[src/rtl/uart_tx.sv]
// uart_tx: serial transmitter framing one byte as start, LSB-first data, optional parity, stop.
// Runs on the divided bit clock; TX_OUT and Busy are registered from the next-state decode.
module uart_tx #(
   parameter int DATA_WIDTH = 8
) (
   input  logic                  CLK,
   input  logic                  RST,
   input  logic [DATA_WIDTH-1:0] P_DATA,
   input  logic                  Data_Valid,
   input  logic                  PAR_EN,
   input  logic                  PAR_TYP,
   output logic                  TX_OUT,
   output logic                  Busy
);
   localparam int CW = DATA_WIDTH > 1 ? $clog2(DATA_WIDTH) : 1;
   typedef enum logic [2:0] {IDLE, START, DATA, PARITY, STOP} state_t;
   state_t                state, next_state;
   logic [DATA_WIDTH-1:0] data_r;
   logic                  par_en_r, par_typ_r;
   logic [CW-1:0]         bit_cnt, cnt_nxt;
   logic                  tx_nxt, busy_nxt;
   always_ff @(posedge CLK or negedge RST) begin
      if (!RST) begin
         state     <= IDLE;
         data_r    <= '0;
         par_en_r  <= 1'b0;
         par_typ_r <= 1'b0;
         bit_cnt   <= '0;
      end else begin
         state   <= next_state;
         bit_cnt <= cnt_nxt;
         if (state == IDLE && Data_Valid) begin
            data_r    <= P_DATA;
            par_en_r  <= PAR_EN;
            par_typ_r <= PAR_TYP;
         end
      end
   end
   always_comb begin
      next_state = IDLE;
      case (state)
         IDLE:    next_state = Data_Valid ? START : IDLE;
         START:   next_state = DATA;
         DATA:    next_state = (bit_cnt == CW'(DATA_WIDTH - 1)) ? (par_en_r ? PARITY : STOP) : DATA;
         PARITY:  next_state = STOP;
         default: next_state = IDLE;
      endcase
      cnt_nxt = (state == DATA) ? bit_cnt + CW'(1) : '0;
   end
   // Outputs are decoded from the upcoming state so the registered line changes on the same edge.
   always_comb begin
      tx_nxt   = (next_state == START)  ? 1'b0 :
                 (next_state == DATA)   ? data_r[cnt_nxt] :
                 (next_state == PARITY) ? (^data_r) ^ par_typ_r : 1'b1;
      busy_nxt = next_state != IDLE;
   end
   always_ff @(posedge CLK or negedge RST) begin
      if (!RST) begin
         TX_OUT <= 1'b1;
         Busy   <= 1'b0;
      end else begin
         TX_OUT <= tx_nxt;
         Busy   <= busy_nxt;
      end
   end
endmodule

[config.mk]
export PLATFORM = ihp-sg13g2
export DESIGN_NAME = uart_tx
export DESIGN_NICKNAME = d
export VERILOG_FILES = /design/src/rtl/uart_tx.sv
export SDC_FILE = /design/constraint.sdc
export NUM_CORES = 1
export LEC_CHECK = 0
export ABC_CLOCK_PERIOD_IN_PS = 900
export BUFFER_PORTS_ARGS = -buffer_cell sg13g2_buf_4
export CAP_MARGIN = 25
export CORE_UTILIZATION = 30
export CTS_CLUSTER_DIAMETER = 200
export DETAILED_ROUTE_END_ITERATION = 10
export SLEW_MARGIN = 20
export SYNTH_ARGS = -nofsm -noshare
export SYNTH_HDL_FRONTEND = slang
export SYNTH_SLANG_ARGS = --single-unit
[constraint.sdc]
create_clock -name CLK -period 0.9 [get_ports CLK]
set_input_delay 0.135 -clock CLK [delete_from_list [all_inputs] [get_ports CLK]]
set_output_delay 0.135 -clock CLK [all_outputs]
set_load 0.02 [all_outputs]
==> results of run 1 <==
## repair_timing
item / 4_1_cts / 5_1_grt
setup buffers: 0 / 4
gates resized for setup: 3 / 5
pin swaps: 6 / 5
setup endpoints to repair: 11 / 12
## cell families (layout without fill, tap and decap cells)
group	count (synthesis)	count (layout)	synth area share, %
compound gates	11	11	6.64
xor+xnor	10	10	9.01
mux	12	12	13.5
buf+inv	6	43	3.72
flops	18	18	54.7
simple gates	22	22	12.4
## layer usage
layer / vias to the layer above / track usage [%] / wire length (microns) / share of wire (%)
Metal5: - / 0 / 0 / 0
Metal4: 0 / 0.122 / 103 / 3.8
Metal3: 16 / 5.03 / 1110 / 41
Metal2: 284 / 9.67 / 1500 / 55
Metal1: 362 / - / - / -
## worst paths after layout
kind | startpoint | endpoint | slack, ns | cells after the start
setup reg to reg | state[1] | TX_OUT | -0.01 | 6
hold reg to reg | state[0] | state[2] | 0.32 | 2
hold / removal | Data_Valid | Busy | 0.12 | 3
setup / recovery | state[1] | TX_OUT | -0.01 | 6
min in group asynchronous | RST | bit_cnt[0] | 0.14 | 1
max in group asynchronous | RST | state[1] | 0.51 | 2
## worst max-delay path, cell delays in order, from the launching register on
cell      delay (ns)
dfrbpq_1        0.20
inv_1           0.07
nor2_2          0.09
nor2b_1         0.15
a21oi_1         0.09
o21ai_1         0.09
nand3_1         0.09
## cells in the final DEF, fill, tap and decap left out
cell | Yosys | layout
a221oi_1 | 1 | 1
buf_4 | 1 | 20
nand4_1 | 2 | 2
xor2_1 | 2 | 2
dfrbpq_1 | 18 | 12
nor2_2 | 1 | 2
nor2_1 | 5 | 4
buf_2 | 0 | 3
nand2_1 | 4 | 4
xnor2_1 | 8 | 8
nand3b_1 | 2 | 2
nor3_1 | 1 | 1
buf_1 | 0 | 14
inv_1 | 4 | 6
o21ai_1 | 4 | 4
mux2_1 | 12 | 12
dfrbpq_2 | 0 | 6
nand3_1 | 2 | 2
a22oi_1 | 1 | 1
a21oi_1 | 5 | 5
nand2b_1 | 3 | 3
nor2b_1 | 1 | 1
and3_2 | 1 | 1
## stage by stage
stage	worst slack (ns)	util (%)	total power, mW	setup TNS [ns]	cells
2_1_floorplan	0.00480	-	2.55	0	79
3_3_place_gp	-0.00239	36.0	2.81	-0.00239	105
3_5_place_dp	-0.0630	36.0	2.85	-0.180	105
4_1_cts	-0.0358	37.8	3.27	-0.0358	112
5_1_grt	-0.0904	38.5	3.51	-0.148	116
6_report	-0.0104	38.5	3.29	-0.0104	116
## power by group through the flow
stage	clock [mW]	sequential, mW	combinational, mW
after global routing	0.444	1.80	1.27
after detailed placement	0	1.75	1.10
after global placement	0	1.73	1.08
after floorplan	0	1.71	0.839
after CTS	0.412	1.74	1.12
final	0.397	1.76	1.14
## registers in the layout, summed over array words and instances, names as in the netlist
signal / cells
Busy: 1
TX_OUT: 1
bit_cnt: 3
data_r: 8
par_en_r: 1
par_typ_r: 1
state: 3
## area by class of cell
cell class | count | area share, %
inverter | 4 | 1.08
timing repair buffer | 32 | 17.2
multi-input combinational | 55 | 33.4
clock buffer | 5 | 3.60
sequential | 18 | 44.2
clock inverter | 2 | 0.540
==> metrics.md, run 1 <==
| Metric | Value |
|---|---|
| I/O pin count | 15 |
| Post-route ant nets | 0 |
| Initial Util | 30.7% |
| Clk root buf | buf_4 |
| Critical Path AT | about 0.97 ns |
| # hold bufs at CTS | 0 |
| Number of global-route vias before repair | 697 |
| Final slew viol count | 0 |
| Layout cell share with drive strength beyond 1 | between 20% and 30% |
| Cells after synthesis | between 70 and 80 |
| Num CTS Buffers | 5 |
| Post-synth top cells | dfrbpq_1 (18), mux2_1 (12), xnor2_1 (8) |
| WL final | around 2700 microns |
| Static leakage | 212 nW |
| Storage element area | 893 sq um |
| Yosys warning total | 1 |
| Unrepaired setup endpoints after global routing | true |
| Most frequent cell after synthesis | dfrbpq_1 |
| Yosys top cell by area | dfrbpq_1 |
| DR pass1 iterations | 4 |
| # Max-Cap Violations | 0 |
| Failing checks | setup timing |
| Largest net degree at the start of global routing | 9 |
| Distinct cell type count after synthesis | 21 |
| Area of the multi-input gates | 673 sq um |
| Cell-internal power | 2.46 mW |
| Reg clk slew, reported paths | approximately 0.040 ns |
| DIE WIDTH | about 110 microns |
| Clock Path Buffers | 2 |
| Layout Skew | between 0.001 and 0.0015 ns |
| Via/cell ratio | ~5.7 |
| # DRC | 0 |
| Initial drt markers | 46 |
| Startpoint types | flop |
| Worst endpoint required time | 0.96 ns |
| Final number of hold-violating endpoints | 0 |
| Via count | about 660 |
| Switching portion of total power | between 20% and 30% |
| Antenna cell count | 0 |
| Max-fanout violation count | 0 |
| Post-synth top flop | dfrbpq_1 |
| Min Tclk post-route | approximately 0.91 ns |
| Syn_area_per_cell | 20.4 sq um |
| Pwr dens | 1630 nW/um^2 |
| Fin crit share | 101% |
| Initial antenna violation count | 0 |
| Crit path capture type | flop |
| Worst-margin pin slew | approximately 0.18 ns |
| Synthesized area | 1610 sq um |
| Synthesis-to-layout area growth | 25.2% |
| Clock Latency Late Sink | approximately 0.19 ns |
| Combinational Power Share | around 35% |
| # rows | 19 |
| IO Port Bufs | 14 |
| Slew HR | between 90% and 100% |
| Synth area leaders | dfrbpq_1 (55%), mux2_1 (14%), xnor2_1 (7.2%), a21oi_1 (2.8%), nor2_1 (2.3%) |
| Seq cells post-synth | 18 |
| Path type of the worst setup path | reg -> reg |
| H-tree depth | 2 |
| Die area | roughly 12000 sq um |
| FMAX | ~1.1 GHz |
| Status | complete, but fails checks |
| Dpl cell area | approximately 1900 sq um |
| Gr ovfl total | 0 |
| Sequential power share | a little over half |
| Hold WC Path Type | in -> reg |
| Well Taps | 0 |
| Worst vdd ir | ~0.013 V |
| Gp weighted congestion | 0.457 |
| CTS tree | done |
| # setup viols final | 1 |
| Sink Count | 18 |
| Final instance area | between 2000 and 2500 sq um |
| Worst hold margin | between 0.1 and 0.15 ns |
| Nets@finish | between 100 and 150 |
| Clock network power share | 12.1% |
| Post-synthesis sequential area ratio | a little over half |
| Hpwl dp | approximately 2100 microns |
| DR WL/cell | 23.4 microns |
| Chip height | ~110 microns |
| NetSw | ~0.84 mW |
| CP Max Fanout | 4 |
| Fillers | roughly 330 |
| First-pass GRT wire length | ~4400 microns |
| Post-synth top area share | 54.7% |
| Final worst setup slack | -0.0104 ns |
| Syn nets | 92 |
| Total Routing Usage GR | under 10% |
| Core Region | roughly 5200 sq um |
Note: power is estimated with default switching activity, not from simulation.
==> run 2: changes to the inputs <==
SETUP_SLACK_MARGIN = 0.5   (was default)
==> run 2 against run 1 <==
  * Core utilization rose by 4.8 points
  * Maximum frequency fell by 3.2%
  * Largest cell class unchanged
  * Total power rose by 11%
  * Count of clock-buffer cells in the layout did not move
  * Die area did not move
  * The run still ends with setup timing unresolved
  * Register-to-register slack got worse by 0.03 ns
  * Cell area rose by 12%
  * Largest power group unchanged
  * Global-route usage rose by 0.35 points
==> metrics.md, run 2 (synthesized netlist as in run 1, its figures left out) <==
| Metric | Value |
|---|---|
| DP Worst Slack | -0.0132 ns |
| Post-route ant nets | 0 |
| Reg with most FFs | data_r |
| Reg clk slew, reported paths | around 0.04 ns |
| Max reg flops | 8 |
| Crit path capture type | flop |
| CP Max Fanout | 3 |
| Initial drt markers | between 60 and 70 |
| DIE WIDTH | 108 microns |
| Initial Util | between 30 and 40% |
| # setup viols final | 1 |
| Metal2 usage | 10.2% |
| Hpwl dp | roughly 2200 microns |
| Metal3 Use GR | 5.93% |
| Dpl cell area | roughly 1900 sq um |
| Post-layout util | 43.3% |
| Most frequent cells in the layout | buf_4 (18), buf_1 (13), mux2_1 (12) |
| Regs by FF count | data_r x8, bit_cnt x3, state x3 |
| Clock Path Buffers | 2 |
| Startpoint types | flop |
| Layout cell share with drive strength beyond 1 | between 40% and 50% |
| Final Non-Filler Cells | around 120 |
| Pwr dens | between 1500 and 2000 nW/um^2 |
| Final number of hold-violating endpoints | 0 |
| Synthesis-to-layout area growth | 40.9% |
| H-tree depth | 2 |
| Path type of the worst setup path | reg -> reg |
| Worst vdd ir | between 0.01 and 0.015 V |
| R2r setup slk | -0.04 ns |
| Via count | 703 |
| Fin crit share | 105% |
| Critical Path AT | about 1.0 ns |
| Hold WC Path Type | in -> async |
| Num CTS Buffers | 5 |
| Initial antenna violation count | 0 |
| Clk root buf | buf_4 |
| Max-fanout violation count | 0 |
| Min Tclk post-route | roughly 0.94 ns |
| # DRC | 0 |
| Worst-margin pin slew | between 0.1 and 0.15 ns |
| FMAX | approximately 1.1 GHz |
| Static leakage | between 200 and 250 nW |
| Unrepaired setup endpoints after global routing | true |
| # rows | 19 |
| I/O pin count | 15 |
| Layout Skew | 0.00211 ns |
| First-pass GRT wire length | just under 5000 microns |
| Sink Count | 18 |
| Largest net degree at the start of global routing | 9 |
| Well Taps | 0 |
| Final instance area | about 2300 sq um |
| Gr ovfl total | 0 |
| Metal3 routed WL | around 1200 microns |
| Clock Latency Late Sink | 0.18 ns |
| Failing checks | setup timing |
| Dpl cells | between 100 and 150 |
| Final worst setup slack | -0.0409 ns |
| Core Region | 5240 sq um |
| Chip height | approximately 110 microns |
| Routed wl Metal4 | 123 microns |
| CTS tree | done |
| DR pass1 iterations | 4 |
| Metal4 Usage GRT | 0% |
| Status | complete, but fails checks |
| Gp weighted congestion | 0.459 |
| IO Port Bufs | 14 |
| Nets@finish | approximately 140 |
| Total Routing Usage GR | 3.89% |
| Slew HR | between 90% and 100% |
| Antenna cell count | 0 |
| Final slew viol count | 0 |
| DR WL/cell | approximately 25 microns |
| Via/cell ratio | roughly 5.7 |
| WL final | a little over 3000 microns |
| Metal2 WL | 1760 microns |
| FF-to-FF path depth | 6 |
| Most Used Layer, Global Route | Metal2 |
| Worst endpoint required time | just under 1 ns |
| Number of global-route vias before repair | between 700 and 800 |
| RR Startpoint | bit_cnt[0] |
| R2R Path End | TX_OUT |
| Die area | about 12000 sq um |
| # Max-Cap Violations | 0 |
| Most common cell after layout, fill and taps aside | buf_4 |
[run 2: changes by cell type in the layout (fill, tap and decap cells not counted), sizes merged]
cell,change
buf,+7
[run 2: critical path: stages (launching register included)]
cell and delay, ns:
dfrbpq_2 0.21, mux2_1 0.19, nand3b_1 0.06, nand4_1 0.14, a21oi_1 0.12, o21ai_1 0.07
nand3_1 0.04
[run 2: how the worst max path moves through the flow]
| stage | start | to | slack (ns) | cells past startpoint |
|---|---|---|---|---|
| 2_1_floorplan | data_r[1] | TX_OUT | 0.06 | 6 |
| 3_3_place_gp | data_r[4] | TX_OUT | 0.03 | 6 |
| 3_5_place_dp | data_r[4] | TX_OUT | -0.01 | 6 |
| 4_1_cts | data_r[1] | TX_OUT | -0.02 | 6 |
| 5_1_grt | bit_cnt[0] | TX_OUT | -0.10 | 6 |
| 6_report | bit_cnt[0] | TX_OUT | -0.04 | 6 |
[run 2: routing by layer]
metal   up-vias  part of all wire, %
Metal5        -                    0
Metal3       21                   39
Metal4        0                  4.0
Metal1      376                    -
Metal2      306                   57
[run 2: per-stage QoR]
stage	power [mW]	hold slack (ns)	TNS (ns)
global route	3.87	0.121	-0.136
floorplan	2.58	0.232	0
global placement	2.84	0.290	0
CTS	3.51	0.120	-0.0211
finish	3.66	0.137	-0.0409
detailed placement	2.88	0.300	-0.0132
[run 2: final cells by class]
cell class                 count  area [sq um]
fill                         315          2970
clock inverter                 2          10.9
multi-input combinational     55           709
clock buffer                   5          72.6
sequential                    18           894
timing repair buffer          39           553
inverter                       4          29.0
[run 2: power by group]
part	switching (mW)	total, mW	internal, mW
clock	0.182	0.392	0.210
sequential	0.196	1.77	1.57
combinational	0.570	1.50	0.934
total	0.947	3.66	2.72
[run 2: repair_timing]
item | 4_1_cts | 5_1_grt
setup buffers | 8 | 5
setup endpoints to repair | 28 | 20
gates resized for setup | 19 | 8
pin swaps | 7 | 12
hold buffers | 0 | 0
==> run 3: changes to the inputs <==
--- a/config.mk
+++ b/config.mk
@@ -10,2 +10,4 @@
 export CAP_MARGIN = 25
+export CELL_PAD_IN_SITES_DETAIL_PLACEMENT = 1
+export CELL_PAD_IN_SITES_GLOBAL_PLACEMENT = 1
 export CORE_UTILIZATION = 30
@@ -13,2 +15,3 @@
 export DETAILED_ROUTE_END_ITERATION = 10
+export PLACE_DENSITY_LB_ADDON = 0.1
 export SETUP_SLACK_MARGIN = 0.5
--- a/constraint.sdc
+++ b/constraint.sdc
@@ -3,2 +3,2 @@
 set_output_delay 0.135 -clock CLK [all_outputs]
-set_load 0.02 [all_outputs]
+set_load 0.01 [all_outputs]
==> run 3 against run 2 <==
  * The run still ends with setup timing unresolved
  * Critical path depth unchanged
  * Via count up 1.8%
  * Wire length up 2.6%
  * Global-route usage up 0.14 points
  * Sequential share of layout area about the same
  * First-iteration DRC count up 4.3%
  * Core utilization up 0.31 points
  * Final cell count up 2.4%
  * Non-clock buffer count up 3
  * Critical endpoint unchanged
==> metrics.md, run 3 (synthesized netlist as in run 1, its figures left out) <==
| Metric | Value |
|---|---|
| Status | complete, but fails checks |
| Failing checks | setup timing |
| Path type of the worst setup path | reg -> reg |
| Startpoint types | flop |
| Storage element area | between 800 and 900 sq um |
| H-tree depth | 2 |
| Initial Util | 30.7% |
| Clock Latency Late Sink | ~0.19 ns |
| Hold WC Path Type | in -> reg |
| CTS tree | done |
| Static leakage | about 190 nW |
| IO Port Bufs | 14 |
| Most frequent CP cell | xnor2_1 |
| First-pass GRT wire length | 4950 microns |
| Crit path capture type | flop |
| Most common cell after layout, fill and taps aside | buf_4 |
| Unrepaired setup endpoints after global routing | true |
| Min Tclk post-route | approximately 0.92 ns |
| DIE WIDTH | roughly 110 microns |
| Crit path cell chain | xnor2_1 -> xnor2_1 -> xnor2_1 -> xnor2_1 -> nand4_1 -> nand3_1 |
| Slowest cell on crit path | dfrbpq_2 |
| WL final | approximately 3200 microns |
| R2r setup slk | -0.02 ns |
| Max-fanout violation count | 0 |
| Post-route ant nets | 0 |
| Worst endpoint required time | around 0.96 ns |
| Reg with most FFs | data_r |
| Fillers | roughly 350 |
| Fin crit share | 102% |
| # Max-Cap Violations | 0 |
| DR pass1 iterations | 4 |
| Post-layout util | 43.6% |
| Via/cell ratio | between 5 and 6 |
| Clk root buf | buf_4 |
| Gr ovfl total | 0 |
| Nets@finish | roughly 140 |
| Initial drt markers | 72 |
| Synthesis-to-layout area growth | 41.9% |
| Metal3 routed WL | between 1000 and 1500 microns |
| # setup viols final | 1 |
| FMAX | about 1.1 GHz |
| Reg clk slew, reported paths | 0.04 ns |
| I/O pin count | 15 |
| DP Worst Slack | -0.00937 ns |
| # hold bufs at CTS | 0 |
| Final Non-Filler Cells | 126 |
| Die area | ~12000 sq um |
| Worst vdd ir | approximately 0.0076 V |
| Metal2 WL | around 1800 microns |
| Clock Path Buffers | 2 |
| # DRC | 0 |
| # rows | 19 |
| Regs by FF count | data_r x8, bit_cnt x3, state x3 |
| Sink Count | 18 |
| Crit-path max cell delay | about 0.19 ns |
| CP Max Fanout | 2 |
| Routed wl Metal4 | between 40 and 50 microns |
| Final number of hold-violating endpoints | 0 |
| Area of the multi-input gates | between 700 and 800 sq um |
| Chip height | between 100 and 150 microns |
| Slew HR | between 90% and 100% |
| Total Routing Usage GR | 4.03% |
| Layout cell share with drive strength beyond 1 | between 40 and 50% |
| Most frequent cells in the layout | buf_4 (18), buf_1 (17), mux2_1 (12) |
| Max reg flops | 8 |
| Largest net degree at the start of global routing | 9 |
| Final worst setup slack | -0.0161 ns |
| Hpwl dp | ~2200 microns |
| Initial antenna violation count | 0 |
| Pwr dens | 1630 nW/um^2 |
| Antenna cell count | 0 |
| Number of global-route vias before repair | roughly 760 |
| DR WL/cell | roughly 25 microns |
| Final slew viol count | 0 |
| Dpl cells | 103 |
| Max Used Layer | Metal4 |
| Gp weighted congestion | 0.460 |
| Via count | approximately 720 |
| Core Region | about 5200 sq um |
| Critical Path AT | 0.98 ns |
| Layout Skew | 0.00435 ns |
| Worst-margin pin slew | 0.133 ns |
| Num CTS Buffers | 5 |
| Well Taps | 0 |
[run 3: routing by layer]
metal	track usage [%]	up-vias
Metal1	-	383
Metal2	10.9	325
Metal3	5.90	8
Metal4	0	0
Metal5	0	-
[run 3: layout make-up]
type	count	area share (%)
clock buffers	5	3.17
clock inverters	2	0.476
flip-flops and latches	18	39.4
repair buffers	42	25.1
inverters	4	1.27
multi-input cells	55	30.6
[run 3: power breakdown]
part	internal (mW)	switching, mW	total [mW]
Clock	0.211	0.187	0.398
Sequential	1.59	0.200	1.79
Combinational	0.967	0.578	1.55
[run 3: worst paths after layout]
kind                             from   endpoint  depth (start not counted)
min                        Data_Valid       Busy                          3
max in group asynchronous         RST   state[1]                          2
min reg2reg                  state[2]       Busy                          1
max                         data_r[0]     TX_OUT                          6
max reg2reg                 data_r[0]     TX_OUT                          6
min in group asynchronous         RST  data_r[6]                          1
[run 3: repair_timing]
action                                  4_1_cts  5_1_grt
gates resized for setup                      20       10
setup buffers                                11        5
endpoints found under the hold margin         0        0
endpoints found under the setup margin       20       20
pin swaps                                     6        7
[run 3: metrics by stage]
| step | instance area (sq um) | setup TNS [ns] | power (mW) | hold slack (ns) |
|---|---|---|---|---|
| after floorplan | 1630 | 0 | 2.57 | 0.232 |
| after global placement | 1900 | 0 | 2.86 | 0.249 |
| after detailed placement | 1900 | -0.00937 | 2.88 | 0.258 |
| after CTS | 2200 | -0.0165 | 3.61 | 0.116 |
| after global routing | 2290 | -0.107 | 3.95 | 0.110 |
| final | 2290 | -0.0161 | 3.73 | 0.123 |
[run 3: worst max-delay path: cells and delay by family, from the launching register on]
| kind | cells | cell delay (ns) |
|---|---|---|
| xor+xnor | 4 | 0.44 |
| flops | 1 | 0.19 |
| simple gates | 2 | 0.16 |
